[src/rtl/rf_access_arbiter_if.sv]
// Channel-side and RF-side signal bundle for rf_access_arbiter.
// slave = arbiter view; master = requesters plus the RF port.
interface rf_access_arbiter_if #(
  parameter int NUM_CH = 4,
  parameter int DATA_W = 64,
  parameter int ADDR_W = 4
);
  logic [NUM_CH-1:0]        ch_req;
  logic [NUM_CH-1:0]        ch_write;
  logic [NUM_CH*ADDR_W-1:0] ch_addr;
  logic [NUM_CH*DATA_W-1:0] ch_wdata;
  logic [NUM_CH-1:0]        ch_gnt;
  logic [NUM_CH-1:0]        ch_done;
  logic [DATA_W-1:0]        ch_rdata;
  logic                     ch_invalid;
  logic                     ch_timeout;
  logic [ADDR_W-1:0]        rf_address;
  logic [DATA_W-1:0]        rf_write_data;
  logic                     rf_read_en;
  logic                     rf_write_en;
  logic [DATA_W-1:0]        rf_read_data;
  logic                     rf_invalid_address;
  logic                     rf_access_complete;
  logic                     rf_proto_err;

  modport slave (
    input  ch_req, ch_write, ch_addr, ch_wdata,
    input  rf_read_data, rf_invalid_address, rf_access_complete,
    output ch_gnt, ch_done, ch_rdata, ch_invalid, ch_timeout,
    output rf_address, rf_write_data, rf_read_en, rf_write_en, rf_proto_err
  );

  modport master (
    output ch_req, ch_write, ch_addr, ch_wdata,
    output rf_read_data, rf_invalid_address, rf_access_complete,
    input  ch_gnt, ch_done, ch_rdata, ch_invalid, ch_timeout,
    input  rf_address, rf_write_data, rf_read_en, rf_write_en, rf_proto_err
  );
endinterface

[src/rtl/rf_access_arbiter.sv]
// Round-robin arbiter sharing the HMC register-file port among NUM_CH requesters.
// Define RF_ARB_TIMEOUT_EN to abort accesses that wait longer than TIMEOUT cycles.
module rf_access_arbiter #(
  parameter int NUM_CH  = 4,
  parameter int DATA_W  = 64,
  parameter int ADDR_W  = 4,
  parameter int TIMEOUT = 255
) (
  input logic                clk_hmc,
  input logic                res_hmc,
  rf_access_arbiter_if.slave bus
);
  localparam int IDX_W = (NUM_CH > 1) ? $clog2(NUM_CH) : 1;

  typedef enum logic [1:0] {
    S_IDLE  = 2'd0,
    S_ISSUE = 2'd1,
    S_WAIT  = 2'd2,
    S_RESP  = 2'd3
  } state_t;

  state_t             state_reg, state_next;
  logic [IDX_W-1:0]   idx_reg, idx_next;
  logic [IDX_W-1:0]   last_gnt_reg, last_gnt_next;
  logic               write_reg, write_next;
  logic [ADDR_W-1:0]  addr_reg, addr_next;
  logic [DATA_W-1:0]  wdata_reg, wdata_next;
  logic [NUM_CH-1:0]  gnt_reg, gnt_next;
  logic [NUM_CH-1:0]  done_reg, done_next;
  logic               rd_en_reg, rd_en_next;
  logic               wr_en_reg, wr_en_next;
  logic [DATA_W-1:0]  rdata_reg, rdata_next;
  logic               invalid_reg, invalid_next;
  logic               timeout_reg, timeout_next;
  logic               proto_err_reg, proto_err_next;
  logic               expire;

  logic [ADDR_W-1:0]  addr_arr  [NUM_CH];
  logic [DATA_W-1:0]  wdata_arr [NUM_CH];

  for (genvar gi = 0; gi < NUM_CH; gi++) begin : g_unpack
    assign addr_arr[gi]  = bus.ch_addr[gi*ADDR_W +: ADDR_W];
    assign wdata_arr[gi] = bus.ch_wdata[gi*DATA_W +: DATA_W];
  end

  // Scan from the farthest channel toward the nearest so the first requester
  // after last_gnt is the one left standing.
  logic             pick_valid;
  logic [IDX_W-1:0] pick_idx;
  logic [IDX_W-1:0] cand;

  always_comb begin
    pick_valid = 1'b0;
    pick_idx   = '0;
    cand       = '0;
    for (int off = NUM_CH; off >= 1; off--) begin
      cand = IDX_W'((int'(last_gnt_reg) + off) % NUM_CH);
      if (bus.ch_req[cand]) begin
        pick_valid = 1'b1;
        pick_idx   = cand;
      end
    end
  end

`ifdef RF_ARB_TIMEOUT_EN
  localparam int TMO_W = $clog2(TIMEOUT + 1);

  logic [TMO_W-1:0] wait_cnt_reg;

  // The count seen in a WAIT cycle is the number of earlier WAIT cycles.
  assign expire = (wait_cnt_reg == TMO_W'(TIMEOUT - 1));

  always_ff @(posedge clk_hmc) begin
    if (res_hmc) begin
      wait_cnt_reg <= '0;
    end else if (state_reg == S_ISSUE) begin
      wait_cnt_reg <= '0;
    end else if (state_reg == S_WAIT) begin
      wait_cnt_reg <= wait_cnt_reg + 1'b1;
    end
  end
`else
  logic unused_timeout_param;

  assign expire               = 1'b0;
  assign unused_timeout_param = (TIMEOUT == 0);
`endif

  always_comb begin
    state_next    = state_reg;
    idx_next      = idx_reg;
    last_gnt_next = last_gnt_reg;
    write_next    = write_reg;
    addr_next     = addr_reg;
    wdata_next    = wdata_reg;
    gnt_next      = '0;
    done_next     = '0;
    rd_en_next    = 1'b0;
    wr_en_next    = 1'b0;
    rdata_next    = '0;
    invalid_next  = 1'b0;
    timeout_next  = 1'b0;
    // Completion is only legal while an access is outstanding.
    proto_err_next = proto_err_reg |
                     (bus.rf_access_complete && (state_reg != S_WAIT));

    case (state_reg)
      S_IDLE: begin
        if (pick_valid) begin
          state_next         = S_ISSUE;
          idx_next           = pick_idx;
          write_next         = bus.ch_write[pick_idx];
          addr_next          = addr_arr[pick_idx];
          wdata_next         = wdata_arr[pick_idx];
          gnt_next[pick_idx] = 1'b1;
          rd_en_next         = !bus.ch_write[pick_idx];
          wr_en_next         = bus.ch_write[pick_idx];
        end
      end
      S_ISSUE: begin
        state_next    = S_WAIT;
        last_gnt_next = idx_reg;
      end
      S_WAIT: begin
        if (bus.rf_access_complete) begin
          state_next         = S_RESP;
          done_next[idx_reg] = 1'b1;
          rdata_next         = write_reg ? '0 : bus.rf_read_data;
          invalid_next       = bus.rf_invalid_address;
        end else if (expire) begin
          state_next         = S_RESP;
          done_next[idx_reg] = 1'b1;
          timeout_next       = 1'b1;
        end
      end
      S_RESP: begin
        state_next = S_IDLE;
      end
      default: begin
        state_next = S_IDLE;
      end
    endcase
  end

  always_ff @(posedge clk_hmc) begin
    if (res_hmc) begin
      state_reg     <= S_IDLE;
      idx_reg       <= '0;
      last_gnt_reg  <= IDX_W'(NUM_CH - 1);
      write_reg     <= 1'b0;
      addr_reg      <= '0;
      wdata_reg     <= '0;
      gnt_reg       <= '0;
      done_reg      <= '0;
      rd_en_reg     <= 1'b0;
      wr_en_reg     <= 1'b0;
      rdata_reg     <= '0;
      invalid_reg   <= 1'b0;
      timeout_reg   <= 1'b0;
      proto_err_reg <= 1'b0;
    end else begin
      state_reg     <= state_next;
      idx_reg       <= idx_next;
      last_gnt_reg  <= last_gnt_next;
      write_reg     <= write_next;
      addr_reg      <= addr_next;
      wdata_reg     <= wdata_next;
      gnt_reg       <= gnt_next;
      done_reg      <= done_next;
      rd_en_reg     <= rd_en_next;
      wr_en_reg     <= wr_en_next;
      rdata_reg     <= rdata_next;
      invalid_reg   <= invalid_next;
      timeout_reg   <= timeout_next;
      proto_err_reg <= proto_err_next;
    end
  end

  assign bus.ch_gnt        = gnt_reg;
  assign bus.ch_done       = done_reg;
  assign bus.ch_rdata      = rdata_reg;
  assign bus.ch_invalid    = invalid_reg;
  assign bus.ch_timeout    = timeout_reg;
  assign bus.rf_address    = addr_reg;
  assign bus.rf_write_data = wdata_reg;
  assign bus.rf_read_en    = rd_en_reg;
  assign bus.rf_write_en   = wr_en_reg;
  assign bus.rf_proto_err  = proto_err_reg;
endmodule

[src/flat_wrapper.sv]
// flat-port wrapper written by rule: the top's interface ports become plain ports
module rf_access_arbiter_flat 
#(
  parameter int NUM_CH  = 4,
  parameter int DATA_W  = 64,
  parameter int ADDR_W  = 4,
  parameter int TIMEOUT = 255
)
  (clk_hmc, res_hmc, bus_ch_req, bus_ch_write, bus_ch_addr, bus_ch_wdata, bus_rf_read_data, bus_rf_invalid_address, bus_rf_access_complete, bus_ch_gnt, bus_ch_done, bus_ch_rdata, bus_ch_invalid, bus_ch_timeout, bus_rf_address, bus_rf_write_data, bus_rf_read_en, bus_rf_write_en, bus_rf_proto_err);
  rf_access_arbiter_if #(.NUM_CH(NUM_CH), .DATA_W(DATA_W), .ADDR_W(ADDR_W)) bus_i ();
  input logic clk_hmc;
  input logic res_hmc;
  input wire logic [$bits(bus_i.ch_req)-1:0] bus_ch_req;
  input wire logic [$bits(bus_i.ch_write)-1:0] bus_ch_write;
  input wire logic [$bits(bus_i.ch_addr)-1:0] bus_ch_addr;
  input wire logic [$bits(bus_i.ch_wdata)-1:0] bus_ch_wdata;
  input wire logic [$bits(bus_i.rf_read_data)-1:0] bus_rf_read_data;
  input wire logic [$bits(bus_i.rf_invalid_address)-1:0] bus_rf_invalid_address;
  input wire logic [$bits(bus_i.rf_access_complete)-1:0] bus_rf_access_complete;
  output wire logic [$bits(bus_i.ch_gnt)-1:0] bus_ch_gnt;
  output wire logic [$bits(bus_i.ch_done)-1:0] bus_ch_done;
  output wire logic [$bits(bus_i.ch_rdata)-1:0] bus_ch_rdata;
  output wire logic [$bits(bus_i.ch_invalid)-1:0] bus_ch_invalid;
  output wire logic [$bits(bus_i.ch_timeout)-1:0] bus_ch_timeout;
  output wire logic [$bits(bus_i.rf_address)-1:0] bus_rf_address;
  output wire logic [$bits(bus_i.rf_write_data)-1:0] bus_rf_write_data;
  output wire logic [$bits(bus_i.rf_read_en)-1:0] bus_rf_read_en;
  output wire logic [$bits(bus_i.rf_write_en)-1:0] bus_rf_write_en;
  output wire logic [$bits(bus_i.rf_proto_err)-1:0] bus_rf_proto_err;
  assign bus_i.ch_req = bus_ch_req;
  assign bus_i.ch_write = bus_ch_write;
  assign bus_i.ch_addr = bus_ch_addr;
  assign bus_i.ch_wdata = bus_ch_wdata;
  assign bus_i.rf_read_data = bus_rf_read_data;
  assign bus_i.rf_invalid_address = bus_rf_invalid_address;
  assign bus_i.rf_access_complete = bus_rf_access_complete;
  assign bus_ch_gnt = bus_i.ch_gnt;
  assign bus_ch_done = bus_i.ch_done;
  assign bus_ch_rdata = bus_i.ch_rdata;
  assign bus_ch_invalid = bus_i.ch_invalid;
  assign bus_ch_timeout = bus_i.ch_timeout;
  assign bus_rf_address = bus_i.rf_address;
  assign bus_rf_write_data = bus_i.rf_write_data;
  assign bus_rf_read_en = bus_i.rf_read_en;
  assign bus_rf_write_en = bus_i.rf_write_en;
  assign bus_rf_proto_err = bus_i.rf_proto_err;
  rf_access_arbiter #(.NUM_CH(NUM_CH), .DATA_W(DATA_W), .ADDR_W(ADDR_W), .TIMEOUT(TIMEOUT)) u_core (.clk_hmc(clk_hmc), .res_hmc(res_hmc), .bus(bus_i));
endmodule
[config.mk]
export PLATFORM = asap7
export DESIGN_NAME = rf_access_arbiter_flat
export DESIGN_NICKNAME = d
export VERILOG_FILES = /design/src/rtl/rf_access_arbiter_if.sv /design/src/rtl/rf_access_arbiter.sv /design/src/flat_wrapper.sv
export SDC_FILE = /design/constraint.sdc
export NUM_CORES = 1
export LEC_CHECK = 0
export BUFFER_PORTS_ARGS = -buffer_cell BUFx4_ASAP7_75t_R
export CORE_MARGIN = 1
export CORE_UTILIZATION = 45
export CORNER = TC
export CTS_CLUSTER_SIZE = 30
export DETAILED_ROUTE_END_ITERATION = 7
export PLACE_DENSITY = 0.88
export SLEW_MARGIN = 20
export SYNTH_ARGS = -nofsm -noshare
export SYNTH_HDL_FRONTEND = slang
export SYNTH_SLANG_ARGS = --single-unit
[constraint.sdc]
# times in ps, capacitances in fF
create_clock -name clk_hmc -period 310 [get_ports clk_hmc]
set_clock_uncertainty 20 [all_clocks]
set_input_delay 31 -clock clk_hmc [delete_from_list [all_inputs] [get_ports clk_hmc]]
set_output_delay 31 -clock clk_hmc [all_outputs]
set_load 0.5 [all_outputs]
==> results of run 1 <==
## kinds of logic after synthesis
logic type,count (synthesis),share of synthesized area
buffers and inverters,287,0.128
AOI/OAI and AO/OA,431,0.367
and+or+nand+nor,301,0.189
other,1,0.000313
DFF,151,0.315
## cell usage in the layout, fill, tap and decap left out, types with 24 or more instances in the layout
cell type and instances:
OA21x2 68, BUFx3 27, DFFHQNx1 149, OA211x2 140, INVx1 153, AO21x1 74, BUFx6f 24, AO221x1 136
AND2x2 145, BUFx2 414, AND3x1 140, BUFx4 493
## where the power goes
group          total, mW  switching [mW]  leakage (nW)  internal (mW)
combinational      0.908           0.371           195          0.537
clock              0.581           0.313          7.73          0.268
sequential         0.709          0.0274          33.6          0.682
total               2.20           0.712           236           1.49
## metrics by stage
| stage | setup slack, ps | hold slack (ps) | area (um2) | TNS (ps) |
|---|---|---|---|---|
| 2_1_floorplan | 13.3 | 5.71 | 140 | 0 |
| 3_3_place_gp | 5.50 | 32.5 | 189 | 0 |
| 3_5_place_dp | 3.98 | 32.9 | 189 | 0 |
| 4_1_cts | 0.225 | -3.75 | 221 | 0 |
| 5_1_grt | -14.4 | -3.08 | 228 | -410 |
| 6_report | -9.69 | 2.18 | 228 | -144 |
## routing by layer
| layer | up-vias | share of wire | track usage |
|---|---|---|---|
| M7 | - | 0.00066 | 0.00102 |
| M6 | 2 | 0.00066 | 0.000329 |
| M5 | 4 | 0.083 | 0.0815 |
| M4 | 392 | 0.18 | 0.0815 |
| M3 | 2091 | 0.46 | 0.332 |
| M2 | 8365 | 0.28 | 0.337 |
| M1 | 5938 | - | - |
## path summary, 6_finish.rpt
kind	end	slack [ps]	depth (start not counted)
worst max-delay path	u_core.bus.rf_write_data[31]	-10	6
worst min-delay path	u_core.bus.ch_rdata[36]	2	5
worst max register to register	u_core.bus.rf_write_data[31]	-10	6
worst min register to register	u_core.bus.ch_done[0]	42	1
## what timing repair did
action | 4_1_cts | 5_1_grt
resized for setup | 1 | 22
endpoints found under the setup margin | 13 | 70
pin swaps | 0 | 53
endpoints found under the hold margin | 142 | 62
setup buffers | 0 | 11
hold buffers | 348 | 67
gates cloned | 0 | 4
## worst max-delay path, cell delays in order (launching register included)
cell,delay [ps]
DFFHQNx1,64
NAND2x1,15
OA211x2,57
OAI21x1,35
BUFx24,38
AO21x1,30
AO221x1,26
## final cells by class
type | instances | area [um2]
Fill cell | 1149 | 75.0
Sequential cell | 151 | 44.1
Tie cell | 1 | 0.0437
Inverter | 154 | 6.78
Clock inverter | 15 | 3.92
Multi-Input combinational cell | 732 | 77.7
Clock buffer | 17 | 3.37
Tap cell | 128 | 3.73
Timing Repair Buffer | 967 | 88.6
==> reports/metrics.yaml, run 1 <==
status: "complete, but fails checks"
violations: "negative setup slack"
synth_nets: 1519
drt-total-wl_um: 6100
routed-via-count: 16792
path_max_fanout: 50
crit_required_ps: 361
crit_start: "u_core.last_gnt_reg[0]"
dieArea_um2: 385
nets: 2372
drc: 0
arrival_ps: 371
synth.distinct_cells: 27
wl_m2_um: 1710
grt_pass1_wl_um: 8200
total_power_mw: 2.20
clockRootBuffer: "BUFx4"
drtPass1Iterations: 5
dp_hpwl_um: 3460
ys.warnings.count: 1
max_freq_mhz: 3130
route.antenna.remaining_nets: 0
cts_buffers: 17
syn_area_um2: 140
grt_max_degree: 70
m3_length_um: 2790
synth_ff_type: "DFFHQNx1"
seq_area_frac_synth: 0.315
initial_utilization: 0.460
detailedRoute.firstIterationViolations: 650
avgSynthCellArea_um2: 0.119
min_path_type: "in -> reg"
cts.htree.levels: 4
gp_congestion: 0.602
area_delta_synth_final_pct: 63.5
synth_most_common_cell: "INVx1"
cp-end-kind: "flip-flop"
final_cell_count_no_fill: 2165
cts_tree: "done"
io_buffer_count: 491
wl_m4_um: 1090
synth_top_area_frac: 0.315
grt_pass1_vias: 14794
worst_pin_slew_ps: 134
syn_inst: 1171
clk_pin_slew_ps: 21
grtUsageTotal: 0.170
io_pins: 493
cts_sinks: 151
viasPerCell: 7.76
die_height_um: 19.6
clock_path_buffers: 2
layout-drive-gt1-share: 0.670
p_leak_nw: 236
max-cap-violations: 0
wl_per_cell_um: 2.82
async_flop_share: 0
clkLatencyLatePin_ps: 83
rows: 64
synth_top_area_cell: "DFFHQNx1"
n_antenna_cell: 0
die_x_um: 19.6
synth_common_cells: "INVx1 (153), DFFHQNx1 (151), AND2x2 (145), AND3x1 (140), OA211x2 (140)"
hp-start: "bus_rf_read_data[36]"
fin_ws_ps: -9.69
slew_headroom: 0.580
utilization: 0.753
grt_overflow: 0
power_density_mw_per_mm2: 9630
drv_slew: 0
peakVddDrop_mv: 5.36
fin_crit_ps: 320
timing.rr.start: "u_core.last_gnt_reg[0]"
crit_type: "reg -> reg"
finalCritPeriodShare: 1.03
start_kind: "flip-flop"
setup_viol: 35
netlist_top_cells_area: "DFFHQNx1 (32%), AO221x1 (14%), OA211x2 (12%)"
core_um2: 303
dp.cells: 1704
ys_ff_latch: 151
finalHoldViolations: 0
rsz0062_at_grt: "true"
Power figures use the tool's default switching activity.
==> run 2: changes to the inputs <==
- CORE_UTILIZATION: 45 -> 52
- PLACE_DENSITY: 0.88 -> 0.94
- clock period: 310 -> 410 ps (I/O delays scaled with it)
==> run 2 against run 1 <==
The run still ends with negative setup slack unresolved. Maximum frequency decreased by 23%. Sequential cell count unchanged. First-iteration DRC count increased by 17%. Wire length decreased by 7.9%. Sequential share of layout area increased by 1.5 points. Setup slack improved by 2.4 ps. Utilization increased by 5.0 points. Total power decreased by 28%. Global-route usage increased by 2.1 points. Count of clock-buffer cells in the layout increased by 1. Via count decreased by 5.3%. Critical path depth increased by 2. Critical endpoint is now u_core.bus.rf_read_en.
==> reports/metrics.yaml, run 2 (same netlist as run 1, synthesis figures left out) <==
status: "complete, but fails checks"
die_height_um: 18.4  # -6.3%
dp_hpwl_um: 3320  # -3.9%
power_density_mw_per_mm2: 7440  # -23%
hp-start: "bus_ch_wdata[96]"
crit_required_ps: 461  # +99 ps
grt_max_degree: 102  # +46%
io_buffer_count: 491  # unchanged
viasPerCell: 7.97  # +2.8%
routed-via-count: 15908  # -5.3%
path_buf_inv: 3  # +2
timing.rr.start: "u_core.last_gnt_reg[0]"
grt_pass1_vias: 14277  # -3.5%
p_leak_nw: 217  # -8.1%
path_cells: "NAND2x1, OA211x2, BUFx12f, OA211x2, AO21x1, BUFx2, OAI22x1, BUFx2"
cts_tree: "done"
rows: 60  # -6.3%
gp_congestion: 0.566  # -6.0%
setup_viol: 1  # -97%
finalCritPeriodShare: 1.02  # -0.0134
layout-drive-gt1-share: 0.640  # -0.0296
grtUsageTotal: 0.191  # +0.0212
place_ws_ps: 72.5  # +68.5 ps
nets: 2210  # -6.8%
path_max_fanout: 101  # +100%
max_freq_mhz: 2400  # -23%
wl_per_cell_um: 2.82  # -0.10%
clock_path_buffers: 2  # unchanged
min_path_type: "in -> reg"
cts.htree.levels: 4  # unchanged
initial_utilization: 0.528  # +0.0681
clockRootBuffer: "BUFx4"
max-cap-violations: 0  # unchanged
cp_top_family: "compound AO/OA/AOI/OAI gates"
drt-total-wl_um: 5620  # -7.9%
utilization: 0.803  # +0.0505
total_power_mw: 1.58  # -28%
drtPass1Iterations: 5  # unchanged
arrival_ps: 468  # +97 ps
crit_start: "u_core.last_gnt_reg[0]"
worst_pin_slew_ps: 192  # +57.8 ps
fin_crit_ps: 417  # +97.6 ps
area_delta_synth_final_pct: 52.0
dieArea_um2: 338  # -12%
grt_pass1_wl_um: 8230  # +0.35%
cts_sinks: 151  # unchanged
start_kind: "flip-flop"
final_cell_mix: "BUFx4 (492), BUFx2 (289), INVx1 (153)"
finalHoldViolations: 0  # unchanged
die_x_um: 18.4  # -6.3%
crit_path_max_incr_delay_ps: 70  # +6 ps
io_pins: 493  # unchanged
cp_slowest_cell: "OA211x2"
grt_overflow: 0  # unchanged
rsz0062_at_grt: "false"
route.antenna.remaining_nets: 0  # unchanged
detailedRoute.firstIterationViolations: 763  # +17%
clkLatencyLatePin_ps: 85  # about the same
n_antenna_cell: 0  # unchanged
layout.cells.most_common: "BUFx4"
clk_pin_slew_ps: 18  # -3 ps
fin_ws_ps: -7.33  # +2.36 ps
cp-end-kind: "flip-flop"
peakVddDrop_mv: 4.61  # -14%
core_um2: 264  # -13%
drv_slew: 0  # unchanged
crit_type: "reg -> reg"
slew_headroom: 0.399  # -0.181
drc: 0  # unchanged
violations: "negative setup slack"
cts_buffers: 17  # unchanged
[run 2: where the power goes]
part | internal (mW) | switching, mW | total, mW
sequential | 0.516 | 0.0186 | 0.535
clock | 0.197 | 0.219 | 0.416
combinational | 0.360 | 0.267 | 0.627
total | 1.07 | 0.505 | 1.58
[run 2: metrics by stage]
step                      setup TNS (ps)  hold WS, ps  std cells  cell area [um2]
after global routing                   0       0.0700       1995              212
after floorplan                        0         15.7       1171              140
after global placement                 0         37.1       1674              185
final                              -7.33         3.03       1995              212
after detailed placement               0         37.8       1674              185
after CTS                              0        0.866       1980              211
[run 2: worst min-delay path: stages]
cell	delay (ps)
BUFx2	15
BUFx4	24
AO21x1	20
AO221x1	22
[run 2: final cells by class]
type	count	area (um2)
Clock buffer	18	3.44
Clock inverter	14	2.67
Fill cell	936	52.0
Inverter	154	6.78
Multi-Input combinational cell	732	77.6
Sequential cell	151	44.1
Tap cell	120	3.50
Tie cell	1	0.0437
Timing Repair Buffer	805	74.0
[run 2: worst paths after layout]
| path | end | depth (start not counted) | slack [ps] |
|---|---|---|---|
| worst max-delay path | u_core.bus.rf_read_en | 8 | -7 |
| worst min-delay path | u_core.bus.rf_write_data[32] | 4 | 3 |
| worst max register to register | u_core.bus.rf_read_en | 8 | -7 |
| worst min register to register | u_core.bus.ch_done[1] | 1 | 41 |
[run 2: repair_timing]
action / 4_1_cts / 5_1_grt
setup endpoints to repair: 0 / 1
endpoints found under the hold margin: 142 / 14
hold buffers: 274 / 14
resized for setup: 0 / 3
setup buffers: 0 / 1
[run 2: metal layers]
| metal | wire length [um] | part of all wire | up-vias | GRT usage |
|---|---|---|---|---|
| M7 | 8 | 0.0014 | - | 0.00266 |
| M4 | 1090 | 0.19 | 355 | 0.0929 |
| M5 | 423 | 0.075 | 4 | 0.0815 |
| M3 | 2520 | 0.45 | 2137 | 0.363 |
| M2 | 1580 | 0.28 | 7796 | 0.401 |
| M1 | - | - | 5614 | - |
| M6 | 3 | 0.00053 | 2 | 0.000546 |
==> run 3: changes to the inputs <==
- CORE_ASPECT_RATIO: unset -> 1.75
- SKIP_LAST_GASP: unset -> 1
==> run 3 against run 2 <==
The run now ends clean. First-iteration DRC count down 2.1%. Wire length down 5.7%. Worst hold slack better by 0.12 ps. Maximum frequency up 2.6%. Design area up 1.1%. Sequential cell count unchanged. Sequential power about the same. Global-route usage down 0.79 points. Utilization up 1.3 points. Sequential share of layout area down 0.22 points. Critical path depth unchanged. Cell count up 0.90%.
==> reports/metrics.yaml, run 3 (same netlist as run 1, synthesis figures left out) <==
crit_required_ps: 455  # -5 ps
gp_congestion: 0.580  # +2.4%
drv_slew: 0  # unchanged
slew_headroom: 0.319  # -0.0804
clock_path_buffers: 2  # unchanged
dp_hpwl_um: 3310  # -0.24%
power_density_mw_per_mm2: 8120  # +9.2%
detailedRoute.firstIterationViolations: 747  # -2.1%
nets: 2190  # -0.90%
cts_tree: "done"
final_cell_count_no_fill: 2013  # +0.90%
rsz0062_at_grt: "false"
cts_sinks: 151  # unchanged
dieArea_um2: 341  # +0.76%
max_freq_mhz: 2460  # +2.6%
clkLatencyLatePin_ps: 79  # -5 ps
min_path_type: "in -> reg"
drc: 0  # unchanged
grt_pass1_wl_um: 7900  # -4.1%
n_antenna_cell: 0  # unchanged
setup_viol: 0  # -1
finalHoldViolations: 0  # unchanged
p_leak_nw: 219  # +1.0%
utilization: 0.816  # +0.0134
route.antenna.remaining_nets: 0  # unchanged
finalCritPeriodShare: 0.992  # -0.0255
fin_crit_ps: 407  # -10.5 ps
max-cap-violations: 0  # unchanged
io_buffer_count: 491  # unchanged
cp-end-kind: "flip-flop"
clk_pin_slew_ps: 15  # -3 ps
drt-total-wl_um: 5300  # -5.7%
cts_resized: 0  # unchanged
dp.cells: 1712  # +2.3%
grt_overflow: 0  # unchanged
die_x_um: 14.4  # -22%
initial_utilization: 0.532  # +0.00317
place_ws_ps: 72.0  # -0.416 ps
status: "complete, no violations"
grt_max_degree: 89  # -13%
viasPerCell: 7.58  # -4.9%
fin_area_um2: 214  # +1.1%
start_kind: "flip-flop"
timing.setup.tns_ps: 0  # +7.33 ps
wl_per_cell_um: 2.63  # -6.5%
arrival_ps: 452  # -16 ps
total_power_mw: 1.74  # +10%
regArea_um2: 44.1  # unchanged
fin_ws_ps: 3.14  # +10.5 ps
crit_start: "u_core.last_gnt_reg[0]"
grtUsageTotal: 0.183  # -0.00790
path_max_fanout: 88  # -13%
hp-start: "bus_rf_invalid_address"
rows: 79  # +32%
dpl-instance-area_um2: 186  # +0.50%
die_height_um: 23.7  # +29%
drtPass1Iterations: 5  # unchanged
crit_type: "reg -> reg"
fill_cells: 1065  # +14%
postCtsSetupRepairBufs: 0  # unchanged
grt_pass1_vias: 14252  # -0.18%
multi_input_area_um2: 77.6  # unchanged
cts_buffers: 17  # unchanged
layout.cells.most_common: "BUFx4"
core_um2: 263  # -0.60%
io_pins: 493  # unchanged
worst_pin_slew_ps: 218  # +25.7 ps
routed-via-count: 15263  # -4.1%
area_delta_synth_final_pct: 53.6
timing.rr.start: "u_core.last_gnt_reg[0]"
whs_ps: 3.15  # +0.123 ps
layout-drive-gt1-share: 0.636  # -0.00388
final_cell_mix: "BUFx4 (491), BUFx2 (269), INVx1 (153)"
cts.htree.levels: 4  # unchanged
peakVddDrop_mv: 4.02  # -13%
clockRootBuffer: "BUFx8"
## run 3: cell count changes in the layout (fill, tap and decap cells not counted), moves of 2 or more
cell and delta:
INVx6 +2, INVx5 -2, INVx8 -2, BUFx24 +2
BUFx2 -20, BUFx16f +16, BUFx10 -16
## run 3: worst paths after layout
path	to	slack, ps	cells past startpoint
max	u_core.bus.rf_read_en	3	8
min	u_core.bus.ch_invalid	3	4
max reg2reg	u_core.bus.rf_read_en	3	8
min reg2reg	u_core.bus.ch_done[0]	34	1
## run 3: per-layer routing
layer	part of all wire	routed length, um	global-route usage
M2	0.29	1530	0.356
M3	0.48	2550	0.374
M4	0.16	832	0.0824
M5	0.073	386	0.0849
M6	0	0	0
M7	0	0	0
## run 3: repair_timing
action	4_1_cts	5_1_grt
hold buffers	268	1
endpoints found under the hold margin	141	1
endpoints found under the setup margin	0	0
## run 3: area by class of cell
cell class	count	area share
inverter	154	0.0316
tie	1	0.000204
multi-input combinational	732	0.362
clock inverter	12	0.0122
clock buffer	20	0.0298
tap	158	0.0215
sequential	151	0.206
timing repair buffer	785	0.337
## run 3: critical path: stages, from the launching register on
cell and delay, ps:
DFFHQNx1 64, NAND2x1 21, OA211x2 47, BUFx6f 35
OA211x2 68, AO21x1 29, BUFx2 23, OAI22x1 13
BUFx2 22
## run 3: report_power, final
| part | internal, mW | switching [mW] |
|---|---|---|
| sequential | 0.520 | 0.0187 |
| combinational | 0.356 | 0.258 |
| clock | 0.355 | 0.234 |
